<file path="src/rtl/uart_tx_fifo.sv">
// UART transmitter with a small byte FIFO in front of it.
// Bytes written by the CPU are sent as 8N1 frames, LSB first.
module uart_tx_fifo #(
  parameter int CLKS_PER_BIT = 434,
  parameter int FIFO_AW = 2
) (
  input  logic       clk,
  input  logic       reset,
  input  logic [7:0] w_data,
  input  logic       we,
  output logic       tx,
  output logic       full,
  output logic       empty,
  output logic       tx_busy
);

  localparam int DEPTH = 1 << FIFO_AW;
  localparam int CW = FIFO_AW + 1;
  localparam int TW = $clog2(CLKS_PER_BIT);
  localparam logic [TW-1:0] TICK_LAST = TW'(CLKS_PER_BIT - 1);
  localparam logic [TW-1:0] TICK_ONE = TW'(1);
  localparam logic [FIFO_AW-1:0] PTR_ONE = FIFO_AW'(1);
  localparam logic [CW-1:0] CNT_ONE = CW'(1);
  localparam logic [CW-1:0] CNT_FULL = CW'(DEPTH);

  typedef enum logic [1:0] {
    IDLE,
    START,
    DATA,
    STOP
  } state_t;

  logic [7:0]         mem [DEPTH];
  logic [FIFO_AW-1:0] wr_ptr;
  logic [FIFO_AW-1:0] rd_ptr;
  logic [CW-1:0]      count;
  logic [CW-1:0]      count_next;

  state_t             state;
  logic [TW-1:0]      tick;
  logic [2:0]         bit_cnt;
  logic [7:0]         shift;

  logic tick_last;
  logic push;
  logic pop;

  assign tick_last = (tick == TICK_LAST);
  assign push = we && !full;
  // Pop happens when idle or on the final stop-bit cycle,
  // so back-to-back frames have no gap.
  assign pop = !empty &&
               (state == IDLE || (state == STOP && tick_last));

  always_comb begin
    count_next = count;
    if (push && !pop)
      count_next = count + CNT_ONE;
    else if (!push && pop)
      count_next = count - CNT_ONE;
  end

  always_ff @(posedge clk) begin
    if (push)
      mem[wr_ptr] <= w_data;
  end

  always_ff @(posedge clk) begin
    if (reset) begin
      wr_ptr <= '0;
      rd_ptr <= '0;
      count  <= '0;
      full   <= 1'b0;
      empty  <= 1'b1;
    end else begin
      if (push)
        wr_ptr <= wr_ptr + PTR_ONE;
      if (pop)
        rd_ptr <= rd_ptr + PTR_ONE;
      count <= count_next;
      full  <= (count_next == CNT_FULL);
      empty <= (count_next == '0);
    end
  end

  always_ff @(posedge clk) begin
    if (reset) begin
      state   <= IDLE;
      tick    <= '0;
      bit_cnt <= '0;
      shift   <= '0;
      tx      <= 1'b1;
      tx_busy <= 1'b0;
    end else begin
      unique case (state)
        IDLE: begin
          tx <= 1'b1;
          if (pop) begin
            shift   <= mem[rd_ptr];
            tick    <= '0;
            bit_cnt <= '0;
            state   <= START;
            tx      <= 1'b0;
            tx_busy <= 1'b1;
          end
        end
        START: begin
          if (tick_last) begin
            tick  <= '0;
            state <= DATA;
            tx    <= shift[0];
          end else begin
            tick <= tick + TICK_ONE;
          end
        end
        DATA: begin
          if (tick_last) begin
            tick    <= '0;
            shift   <= {1'b0, shift[7:1]};
            bit_cnt <= bit_cnt + 3'd1;
            if (bit_cnt == 3'd7) begin
              state <= STOP;
              tx    <= 1'b1;
            end else begin
              tx <= shift[1];
            end
          end else begin
            tick <= tick + TICK_ONE;
          end
        end
        STOP: begin
          if (tick_last) begin
            tick <= '0;
            if (pop) begin
              shift   <= mem[rd_ptr];
              bit_cnt <= '0;
              state   <= START;
              tx      <= 1'b0;
            end else begin
              state   <= IDLE;
              tx      <= 1'b1;
              tx_busy <= 1'b0;
            end
          end else begin
            tick <= tick + TICK_ONE;
          end
        end
        default: begin
          state   <= IDLE;
          tx      <= 1'b1;
          tx_busy <= 1'b0;
        end
      endcase
    end
  end

endmodule

</file>
<file path="config.mk">
export PLATFORM = asap7
export DESIGN_NAME = uart_tx_fifo
export DESIGN_NICKNAME = d
export VERILOG_FILES = /design/src/rtl/uart_tx_fifo.sv
export SDC_FILE = /design/constraint.sdc
export NUM_CORES = 1
export LEC_CHECK = 0
export ABC_CLOCK_PERIOD_IN_PS = 270
export BUFFER_PORTS_ARGS = -buffer_cell BUFx2_ASAP7_75t_R
export CAP_MARGIN = 20
export CORE_MARGIN = 1.5
export CORE_UTILIZATION = 50
export CORNER = BC
export CTS_CLUSTER_SIZE = 40
export DETAILED_ROUTE_END_ITERATION = 16
export PLACE_DENSITY = 0.81
export RECOVER_POWER = 100
export SETUP_SLACK_MARGIN = 2.0
export SKIP_LAST_GASP = 1
export SYNTH_ARGS = -nofsm -noshare
export SYNTH_HDL_FRONTEND = slang
export SYNTH_SLANG_ARGS = --single-unit
</file>
<file path="constraint.sdc">
# times in ps, capacitances in fF
create_clock -name clk -period 270 [get_ports clk]
set_input_delay 67.5 -clock clk [delete_from_list [all_inputs] [get_ports clk]]
set_output_delay 67.5 -clock clk [all_outputs]
set_load 3 [all_outputs]
</file>
==> results of run 1 <==
[power by group through the flow]
| stage | Clock, µW | Combinational (µW) | Sequential (µW) |
|---|---|---|---|
| after floorplan | 0 | 541 | 676 |
| after global placement | 0 | 555 | 696 |
| after detailed placement | 0 | 561 | 696 |
| after CTS | 303 | 563 | 681 |
| after global routing | 314 | 589 | 689 |
| final | 300 | 558 | 680 |
[worst max path at each step]
stage          slack, ps  cells after the start                      end                  start
3_5_place_dp          45                      5      mem[0][0]$_DFFE_PP_                     we
2_1_floorplan         68                      7      mem[1][6]$_DFFE_PP_                     we
4_1_cts               59                      5  bit_cnt[2]$_SDFFE_PP0P_   tick[6]$_SDFFE_PP0P_
6_report              49                      5  bit_cnt[2]$_SDFFE_PP0P_  state[1]$_SDFFE_PP0P_
3_3_place_gp          50                      5      mem[0][6]$_DFFE_PP_                     we
5_1_grt               44                      5  bit_cnt[2]$_SDFFE_PP0P_  state[1]$_SDFFE_PP0P_
[cell usage after synthesis (13+ instances only)]
library cell	count	area (µm²)
OR3x1	13	1.137
OA211x2	21	2.449
AND3x1	13	1.137
AO21x1	45	3.937
NOR2x1	30	2.624
DFFHQNx1	67	19.54
OA21x2	25	2.552
INVx1	35	1.531
OAI21x1	13	1.516
NAND2x1	30	2.624
BUFx2	16	1.166
AND2x2	15	1.312
[metrics by stage]
step	setup WS [ps]	total power (µW)	util [%]
floorplan	67.76	1218	-
global placement	49.82	1250	53.71
detailed placement	44.74	1257	53.71
CTS	59.36	1546	55.66
global route	43.74	1592	55.51
finish	49.28	1538	55.51
[layout by cell type (no fill, tap or decap), types with 3 or more instances in the layout]
cell type  netlist  routed
NAND2x1         30      31
OR2x2            6       6
XNOR2x2          4       4
DFFHQNx1        67      67
NOR2x1          30      30
AO21x1          45      45
AND3x1          13      13
OR3x1           13      14
BUFx2           16      28
AND4x1          10      10
OR4x1            7       7
BUFx3            1       5
OAI21x1         13      13
INVx6            0       3
AND2x2          15      15
OA21x2          25      25
OA211x2         21      21
INVx1           35      35
AND5x1           4       4
AOI211x1        10      10
XOR2x2           3       3
[routing by layer]
layer	vias up	track usage (%)	wire length (µm)
M7	-	0	0
M6	0	0	0
M5	0	2.008	21
M4	17	1.953	62
M3	132	12.28	408
M2	1802	14.25	325
M1	1379	-	-
[cells by family (layout without fill, tap and decap cells)]
logic type	after synthesis	in the layout	share of synthesized area [%]
buffers and inverters	59	77	7.552
flip-flops	67	67	38.92
XOR/XNOR	7	7	2.236
AND/OR/NAND/NOR	135	135	24.92
AO/OA/AOI/OAI	121	121	26.37
[layout make-up]
type | count | share of cell area, %
multi-input combinational | 263 | 49.72
clock buffer | 12 | 2.678
timing repair buffer | 24 | 3.381
sequential | 67 | 36.25
tap | 72 | 3.895
inverter | 37 | 3.246
clock inverter | 4 | 0.8385
[critical path, stage by stage, from the launching register on]
cell      delay (ps)
DFFHQNx1          60
AND2x2            32
NAND2x1           24
OA211x2           48
OR4x1             30
AOI221x1          12
[state kept, by name, summed over array words and instances, names as in the netlist, named ones only]
name,count
count,3
state,2
bit_cnt,3
tx_busy,1
wr_ptr,2
shift,8
rd_ptr,2
empty,1
mem,32
full,1
tick,9
tx,1
==> out/metrics.yaml, run 1 <==
design_area_um2: 53.90
reg2reg_to: "bit_cnt[2]$_SDFFE_PP0P_"
grt_max_degree: 30
fp-row-count: 36
hpwl_um: 586.8
synthFlopType: "DFFHQNx1"
final_nets: 413
p_seq_share_pct: 44.2
ff_latch_area_um2: 19.54
die_area_um2: 169.5
placed_cell_area_um2: 52.15
synth_area_um2: 50.20
final_antenna_net_count: 0
endpoint_kind: "register"
required_ps: 307
rsz0062_at_grt: "no"
cap_violations: 0
switching_share_pct: 33.30
grt_pass1_wl_mm: 1.403
postCtsSetupRepairBufs: 0
syn_inst: 389
power_density_mw_per_mm2: 28540
final_max_slew_viol_count: 0
antennaDiodeCount: 0
portBuffers: 14
place.gp.congestion: 0.4990
netlist-cell-type-count: 36
ctsHoldBuffers: 0
hold_ws_ps: 32.96
root_buffer: "BUFx2"
status: "complete, no violations"
syn_area_per_cell_um2: 0.1290
p_clk_share_pct: 19.5
core-area_um2: 97.10
r2r_slack_ps: 49
synth-seq-cells: 67
nFillCells: 505
vias: 3330
cts_made_buffers: 9
via_per_inst: 6.952
rr_startpoint: "state[1]$_SDFFE_PP0P_"
ys_warn_count: 1
cts_buffer_depth: 2
r2r_cells: 5
finalCritPeriodShare_pct: 81.75
wl_per_cell_um: 1.706
clock_sinks: 67
start_util_pct: 51.70
fmax_mhz: 4531
setup_viol: 0
p_leak_uw: 0.03209
drtPass1Iterations: 2
synth_async_sr_flop_share_pct: 0
drive_gt1_share_pct: 28.75
syn2layout_area_growth_pct: 7.377
crit_type: "reg2reg"
ir_drop_mv: 6.822
power_frac_comb_pct: 36.3
setup_tns_ps: 0
routed_wl_um: 817
drc: 0
cts.htree.levels: 3
worstPathArrival_ps: 258
whs_endpoint: "tick[6]$_SDFFE_PP0P_"
grt_usage_pct: 6.255
switchingPower_uw: 512.3
hold_viol: 0
dp_cells: 463
final.setup_skew_ps: 4.418
min_period_ps: 220.7
worst-path-max-fanout: 10
drtIter0Drc: 113
seq_area_frac_synth_pct: 38.92
worstSkewPairLatency_ps: 49
multi_input_area_um2: 26.80
clk_pin_slew_ps: 28
cts_resized: 0
crit_path_start_kind: "register"
die_x_um: 13.02
worst_pin_slew_ps: 99.22
cts_tree: "built"
whs_path_depth: 2
p_int_uw: 1026
worstHoldPathType: "in2reg"
io_pins: 15
maxSlewHeadroom_pct: 68.99
die_h_um: 13.02
gr-total-overflow: 0
syn_nets: 400
finalNonFillerCells: 479
grt_pass1_vias: 3145
min_from: "reset"
Note: power is estimated with default switching activity, not from simulation.
==> run 2, diff against run 1 <==
ABC_CLOCK_PERIOD_IN_PS = 185   (was 270)
PLACE_DENSITY = 0.83   (was 0.81)
clock period = 185 ps   (was 270 ps; I/O delays follow)
==> run 2 against run 1 <==
Effect of this change: the run now ends with setup timing unresolved; core utilization is 3.5 points higher; cell area is 6.2% higher; non-clock buffer count is 37 higher; via count is 6.4% higher; critical path depth is 1 higher; setup slack worse by 52 ps; hold slack worse by 20 ps; wire length is 5.9% higher; total power is 45% higher; final cell count is 7.9% higher; largest cell class unchanged; highest routed layer unchanged.
==> out/metrics.yaml, run 2 (synthesized netlist as in run 1, its figures left out) <==
power_density_mw_per_mm2: 39060  # was 28540 mW/mm²
finalNonFillerCells: 517  # was 479
final_cell_mix: "DFFHQNx1 (66), AO21x1 (44), INVx1 (35), BUFx3 (35)"  # was DFFHQNx1 (67), AO21x1 (45), INVx1 (35)
status: "complete, but fails checks"  # was complete, no violations
required_ps: 223  # was 307 ps
root_buffer: "BUFx2"  # unchanged
placed_cell_area_um2: 55.27  # was 52.15 µm²
rsz0062_at_grt: "yes"  # was no
design_area_um2: 57.27  # was 53.90 µm²
final_max_slew_viol_count: 0  # unchanged
fin_util_pct: 58.98  # was 55.51%
wl_per_cell_um: 1.673  # was 1.706 µm
drtIter0Drc: 63  # was 113
critPathSlowestCell: "DFFHQNx1"  # unchanged
nFillCells: 481  # was 505
via_per_inst: 6.853  # was 6.952
worst_pin_slew_ps: 48.55  # was 99.22 ps
ir_drop_mv: 9.984  # was 6.822 mV
cts_buffer_depth: 2  # unchanged
layout_commonest_cell: "DFFHQNx1"  # unchanged
core-area_um2: 97.10  # unchanged
violations: "setup timing"
critPathMaxStageDelay_ps: 45  # was 60 ps
routed_wl_um: 865  # was 817 µm
worst-path-max-fanout: 6  # was 10
ctsHoldBuffers: 0  # unchanged
antennaDiodeCount: 0  # unchanged
grt_pass1_vias: 3346  # was 3145
hold_ws_ps: 12.47  # was 32.96 ps
crit_chain: "OR2x2 -> OR3x2 -> OAI21x1 -> BUFx3 -> XNOR2x2 -> AND2x2"  # was AND2x2 -> NAND2x1 -> OA211x2 -> OR4x1 -> AOI221x1
final_antenna_net_count: 0  # unchanged
grt_usage_pct: 6.588  # was 6.255%
syn2layout_area_growth_pct: 14.09  # was 7.377%
clk_pin_slew_ps: 31  # was 28 ps
drc: 0  # unchanged
place.gp.congestion: 0.5077  # was 0.4990
p_leak_uw: 0.03635  # was 0.03209 µW
largestRegisters: "mem (32), tick (9), shift (8)"  # unchanged
gr-total-overflow: 0  # unchanged
final_nets: 451  # was 413
crit_path_start_kind: "register"  # unchanged
largest-register: "mem"  # unchanged
hpwl_um: 621.8  # was 586.8 µm
largest_register_ffs: 32  # unchanged
finalCritPeriodShare_pct: 101.5  # was 81.75%
crit_type: "reg2reg"  # unchanged
worstSkewPairLatency_ps: 47  # was 49 ps
vias: 3543  # was 3330
cap_violations: 0  # unchanged
worstHoldPathType: "in2reg"  # unchanged
hold_viol: 0  # unchanged
fmax_mhz: 5323  # was 4531 MHz
die_area_um2: 169.5  # unchanged
endpoint_kind: "register"  # unchanged
dp_cells: 496  # was 463
die_h_um: 13.02  # unchanged
drtPass1Iterations: 4  # was 2
io_pins: 15  # unchanged
die_x_um: 13.02  # unchanged
setup_viol: 5  # was 0
final.setup_skew_ps: 4.759  # was 4.418 ps
maxSlewHeadroom_pct: 84.83  # was 68.99%
portBuffers: 14  # unchanged
start_util_pct: 51.70  # unchanged
min_period_ps: 187.9  # was 220.7 ps
finalPower_uw: 2237  # was 1538 µW
fp-row-count: 36  # unchanged
grt_pass1_wl_mm: 1.483  # was 1.403 mm
cts.htree.levels: 3  # unchanged
setup_ws_ps: -2.859  # was 49.28 ps
cts_tree: "built"  # unchanged
drive_gt1_share_pct: 35.73  # was 28.75%
grt_max_degree: 30  # unchanged
cts_made_buffers: 9  # unchanged
worstPathArrival_ps: 226  # was 258 ps
clock_sinks: 67  # unchanged
## run 2: changes by cell type in the layout (fill, tap and decap cells not counted), sizes merged
cell / previous run / this run
BUF: 36 / 71
OA211: 21 / 22
CKINVDC: 0 / 1
INV: 41 / 42
## run 2: metrics by stage
step,TNS (ps),worst slack [ps]
finish,-9.564,-2.859
global route,-41.49,-7.343
CTS,-3.569,-1.532
detailed placement,-10.50,-4.352
global placement,-5.850,-3.937
floorplan,-44.44,-12.68
## run 2: layer usage
layer / part of all wire, % / vias to the layer above / GRT usage, % / wire length (µm)
M7: 0 / - / 0 / 0
M6: 0 / 0 / 0 / 0
M5: 2.7 / 0 / 2.180 / 23
M4: 8.0 / 17 / 1.382 / 69
M3: 50 / 166 / 13.57 / 433
M2: 39 / 1902 / 14.80 / 339
M1: - / 1458 / - / -
## run 2: layout make-up
cell class / instances / area, µm² / share of cell area [%]
tap: 72 / 2.100 / 3.666
clock buffer: 10 / 0.7727 / 1.349
timing repair buffer: 61 / 5.293 / 9.241
multi-input combinational: 264 / 27.00 / 47.15
sequential: 67 / 19.55 / 34.14
inverter: 37 / 1.750 / 3.055
clock inverter: 6 / 0.8019 / 1.400
## run 2: worst paths after layout
kind | start | end | slack (ps) | depth (start not counted)
setup / recovery | tick[8]$_SDFFE_PP0P_ | rd_ptr[0]$_SDFFE_PP0P_ | -3 | 6
hold / removal | w_data[2] | mem[1][2]$_DFFE_PP_ | 12 | 2
setup reg to reg | tick[8]$_SDFFE_PP0P_ | rd_ptr[0]$_SDFFE_PP0P_ | -3 | 6
hold reg to reg | bit_cnt[2]$_SDFFE_PP0P_ | bit_cnt[2]$_SDFFE_PP0P_ | 44 | 1
## run 2: timing repair
action | in CTS | in global routing
pin swaps | 13 | 14
setup buffers | 1 | 3
gates cloned | 1 | 0
gates resized for setup | 6 | 2
endpoints found under the setup margin | 9 | 19
## run 2: critical path, delay by kind of cell (launching register included)
family / cells / cell delay [ps]
AOI/OAI and AO/OA: 1 / 23
xor gates and xnor gates: 1 / 21
buffers and inverters: 1 / 19
DFF: 1 / 45
and+or+nand+nor: 3 / 68
## run 2: power breakdown
group          switching [µW]  total, µW  internal [µW]  leakage, µW
Combinational             415        924            509       0.0247
Sequential                126        976            849       0.0107
Clock                     232        337            105     0.000937
==> run 3, diff against run 2 <==
CTS_BUF_LIST = BUFx8_ASAP7_75t_R BUFx16f_ASAP7_75t_R   (was not set)
RECOVER_POWER = 50   (was 100)
==> run 3 against run 2 <==
Effect of this change: the flow still finishes with violations (setup timing); largest cell class unchanged; non-clock buffer count up 3; highest routed layer unchanged; cell area up 1.9%; total power up 7.4%.
==> out/metrics.yaml, run 3 (synthesized netlist as in run 1, its figures left out) <==
status: "complete, but fails checks"  # unchanged
violations: "setup timing"  # unchanged
grt_max_degree: 30  # unchanged
worstPathArrival_ps: 221  # was 226 ps
final_nets: 454  # was 451
hold_viol: 0  # unchanged
die_area_um2: 169.5  # unchanged
nFillCells: 467  # was 481
p_clk_share_pct: 21.2  # was 15.1%
cts_tree: "built"  # unchanged
dp_slack_ps: -4.352  # unchanged
design_area_um2: 58.36  # was 57.27 µm²
grt_pass1_vias: 3382  # was 3346
final_max_slew_viol_count: 0  # unchanged
worst-path-max-fanout: 4  # was 6
gr-total-overflow: 0  # unchanged
critPathMaxStageDelay_ps: 43  # was 45 ps
layout_commonest_cell: "DFFHQNx1"  # unchanged
power_frac_comb_pct: 38.0  # was 41.3%
rr_startpoint: "tick[3]$_SDFFE_PP0P_"  # was tick[8]$_SDFFE_PP0P_
cts.htree.levels: 3  # unchanged
gr-usage-m4_pct: 1.596  # was 1.382%
required_ps: 220  # was 223 ps
worstHoldPathType: "in2reg"  # unchanged
finalNonFillerCells: 520  # was 517
drtIter0Drc: 61  # was 63
switching_share_pct: 32.51  # was 34.55%
fmax_mhz: 5381  # was 5323 MHz
start_util_pct: 51.70  # unchanged
p_seq_share_pct: 40.8  # was 43.6%
vias: 3565  # was 3543
antennaDiodeCount: 0  # unchanged
p_leak_uw: 0.03775  # was 0.03635 µW
power_density_mw_per_mm2: 41180  # was 39060 mW/mm²
final.setup_skew_ps: 2.285  # was 4.759 ps
root_buffer: "BUFx8"  # was BUFx2
final_antenna_net_count: 0  # unchanged
setup_tns_ps: -0.8221  # was -9.564 ps
via_per_inst: 6.856  # was 6.853
hpwl_um: 621.8  # unchanged
switchingPower_uw: 781.4  # was 772.8 µW
portBuffers: 14  # unchanged
grt_pass1_wl_mm: 1.503  # was 1.483 mm
maxSlewHeadroom_pct: 82.52  # was 84.83%
setup_viol: 1  # was 5
drive_gt1_share_pct: 35.94  # was 35.73%
largest-register: "mem"  # unchanged
place.gp.congestion: 0.5077  # unchanged
die_h_um: 13.02  # unchanged
critPathSlowestCell: "OR5x1"  # was DFFHQNx1
placed_cell_area_um2: 55.27  # unchanged
final_cell_mix: "DFFHQNx1 (66), AO21x1 (45), BUFx3 (42)"  # was DFFHQNx1 (66), AO21x1 (44), INVx1 (35), BUFx3 (35)
crit_path_start_kind: "register"  # unchanged
syn2layout_area_growth_pct: 16.26  # was 14.09%
m3_usage_pct: 14.06  # was 13.57%
grt.m2_usage_pct: 14.72  # was 14.80%
clock_sinks: 67  # unchanged
min_from: "w_data[2]"  # unchanged
dp_cells: 496  # unchanged
routed_wl_um: 890  # was 865 µm
hold_ws_ps: 21.99  # was 12.47 ps
die_x_um: 13.02  # unchanged
cap_violations: 0  # unchanged
cts_buffer_depth: 2  # unchanged
critPathLaunch: "tick[3]$_SDFFE_PP0P_"  # was tick[8]$_SDFFE_PP0P_
wl_per_cell_um: 1.712  # was 1.673 µm
io_pins: 15  # unchanged
crit_chain: "NAND2x1 -> OR5x1 -> BUFx3 -> OA211x2 -> AO21x1 -> OR4x1"  # was OR2x2 -> OR3x2 -> OAI21x1 -> BUFx3 -> XNOR2x2 -> AND2x2
min_period_ps: 185.8  # was 187.9 ps
clk_pin_slew_ps: 13  # was 31 ps
ir_drop_mv: 11.05  # was 9.984 mV
grt_usage_pct: 6.722  # was 6.588%
worst_pin_slew_ps: 55.92  # was 48.55 ps
largestRegisters: "mem (32), tick (9), shift (8)"  # unchanged
endpoint_kind: "register"  # unchanged
fp-row-count: 36  # unchanged
largest_register_ffs: 32  # unchanged
drc: 0  # unchanged
setup_ws_ps: -0.8221  # was -2.859 ps
crit_type: "reg2reg"  # unchanged
drtPass1Iterations: 3  # was 4
rsz0062_at_grt: "yes"  # unchanged
worstSkewPairLatency_ps: 41  # was 47 ps
finalCritPeriodShare_pct: 100.4  # was 101.5%
top_usage_layer: "M2"  # unchanged
p_int_uw: 1622  # was 1464 µW
core-area_um2: 97.10  # unchanged
cts_made_buffers: 9  # unchanged
[run 3: cell count changes in the layout (fill, tap and decap cells not counted), sizes merged]
cell	delta
BUF	+3
[run 3: worst max-delay path: cells and delay by family (launching register included)]
family / cells / cell delay [ps]
AO/OA/AOI/OAI: 2 / 41
buffers and inverters: 1 / 19
flip-flops: 1 / 41
AND/OR/NAND/NOR: 3 / 77
[run 3: layer usage]
metal / routed length, µm / vias up
M4: 79 / 19
M1: - / 1464
M2: 334 / 1895
M5: 23 / 0
M6: 0 / 0
M7: 0 / -
M3: 453 / 187
[run 3: path summary, 6_finish.rpt]
check / endpoint / slack, ps / cells after the start
worst max-delay path: empty$_SDFF_PP1_ / -0.8 / 6
worst min-delay path: mem[1][2]$_DFFE_PP_ / 22 / 2
worst max register to register: empty$_SDFF_PP1_ / -0.8 / 6
worst min register to register: bit_cnt[2]$_SDFFE_PP0P_ / 43 / 1
[run 3: layout make-up]
cell class              instances  area [µm²]  share of cell area, %
repair buffers                 64       5.424                  9.293
flip-flops and latches         67       19.55                  33.50
clock inverters                 6      0.8019                  1.374
well taps                      72       2.100                  3.597
inverters                      37       1.750                  2.998
multi-input cells             264       26.99                  46.24
clock buffers                  10       1.750                  2.998
[run 3: stage by stage]
| stage | util (%) | total power, µW |
|---|---|---|
| floorplan | - | 1775 |
| global placement | 56.92 | 1892 |
| detailed placement | 56.92 | 1906 |
| CTS | 60.05 | 2412 |
| global route | 60.11 | 2477 |
| finish | 60.11 | 2403 |
[run 3: power by group through the flow]
stage	Clock (µW)	Combinational [µW]	Sequential (µW)
after floorplan	0	790	985
after global placement	0	896	996
after detailed placement	0	907	998
after CTS	512	918	982
after global routing	529	955	993
final	510	912	981
[run 3: timing repair]
item,CTS,global route
gates cloned,1,0
pin swaps,8,9
setup buffers,4,3
gates resized for setup,1,0
hold buffers,0,0
setup endpoints to repair,5,11
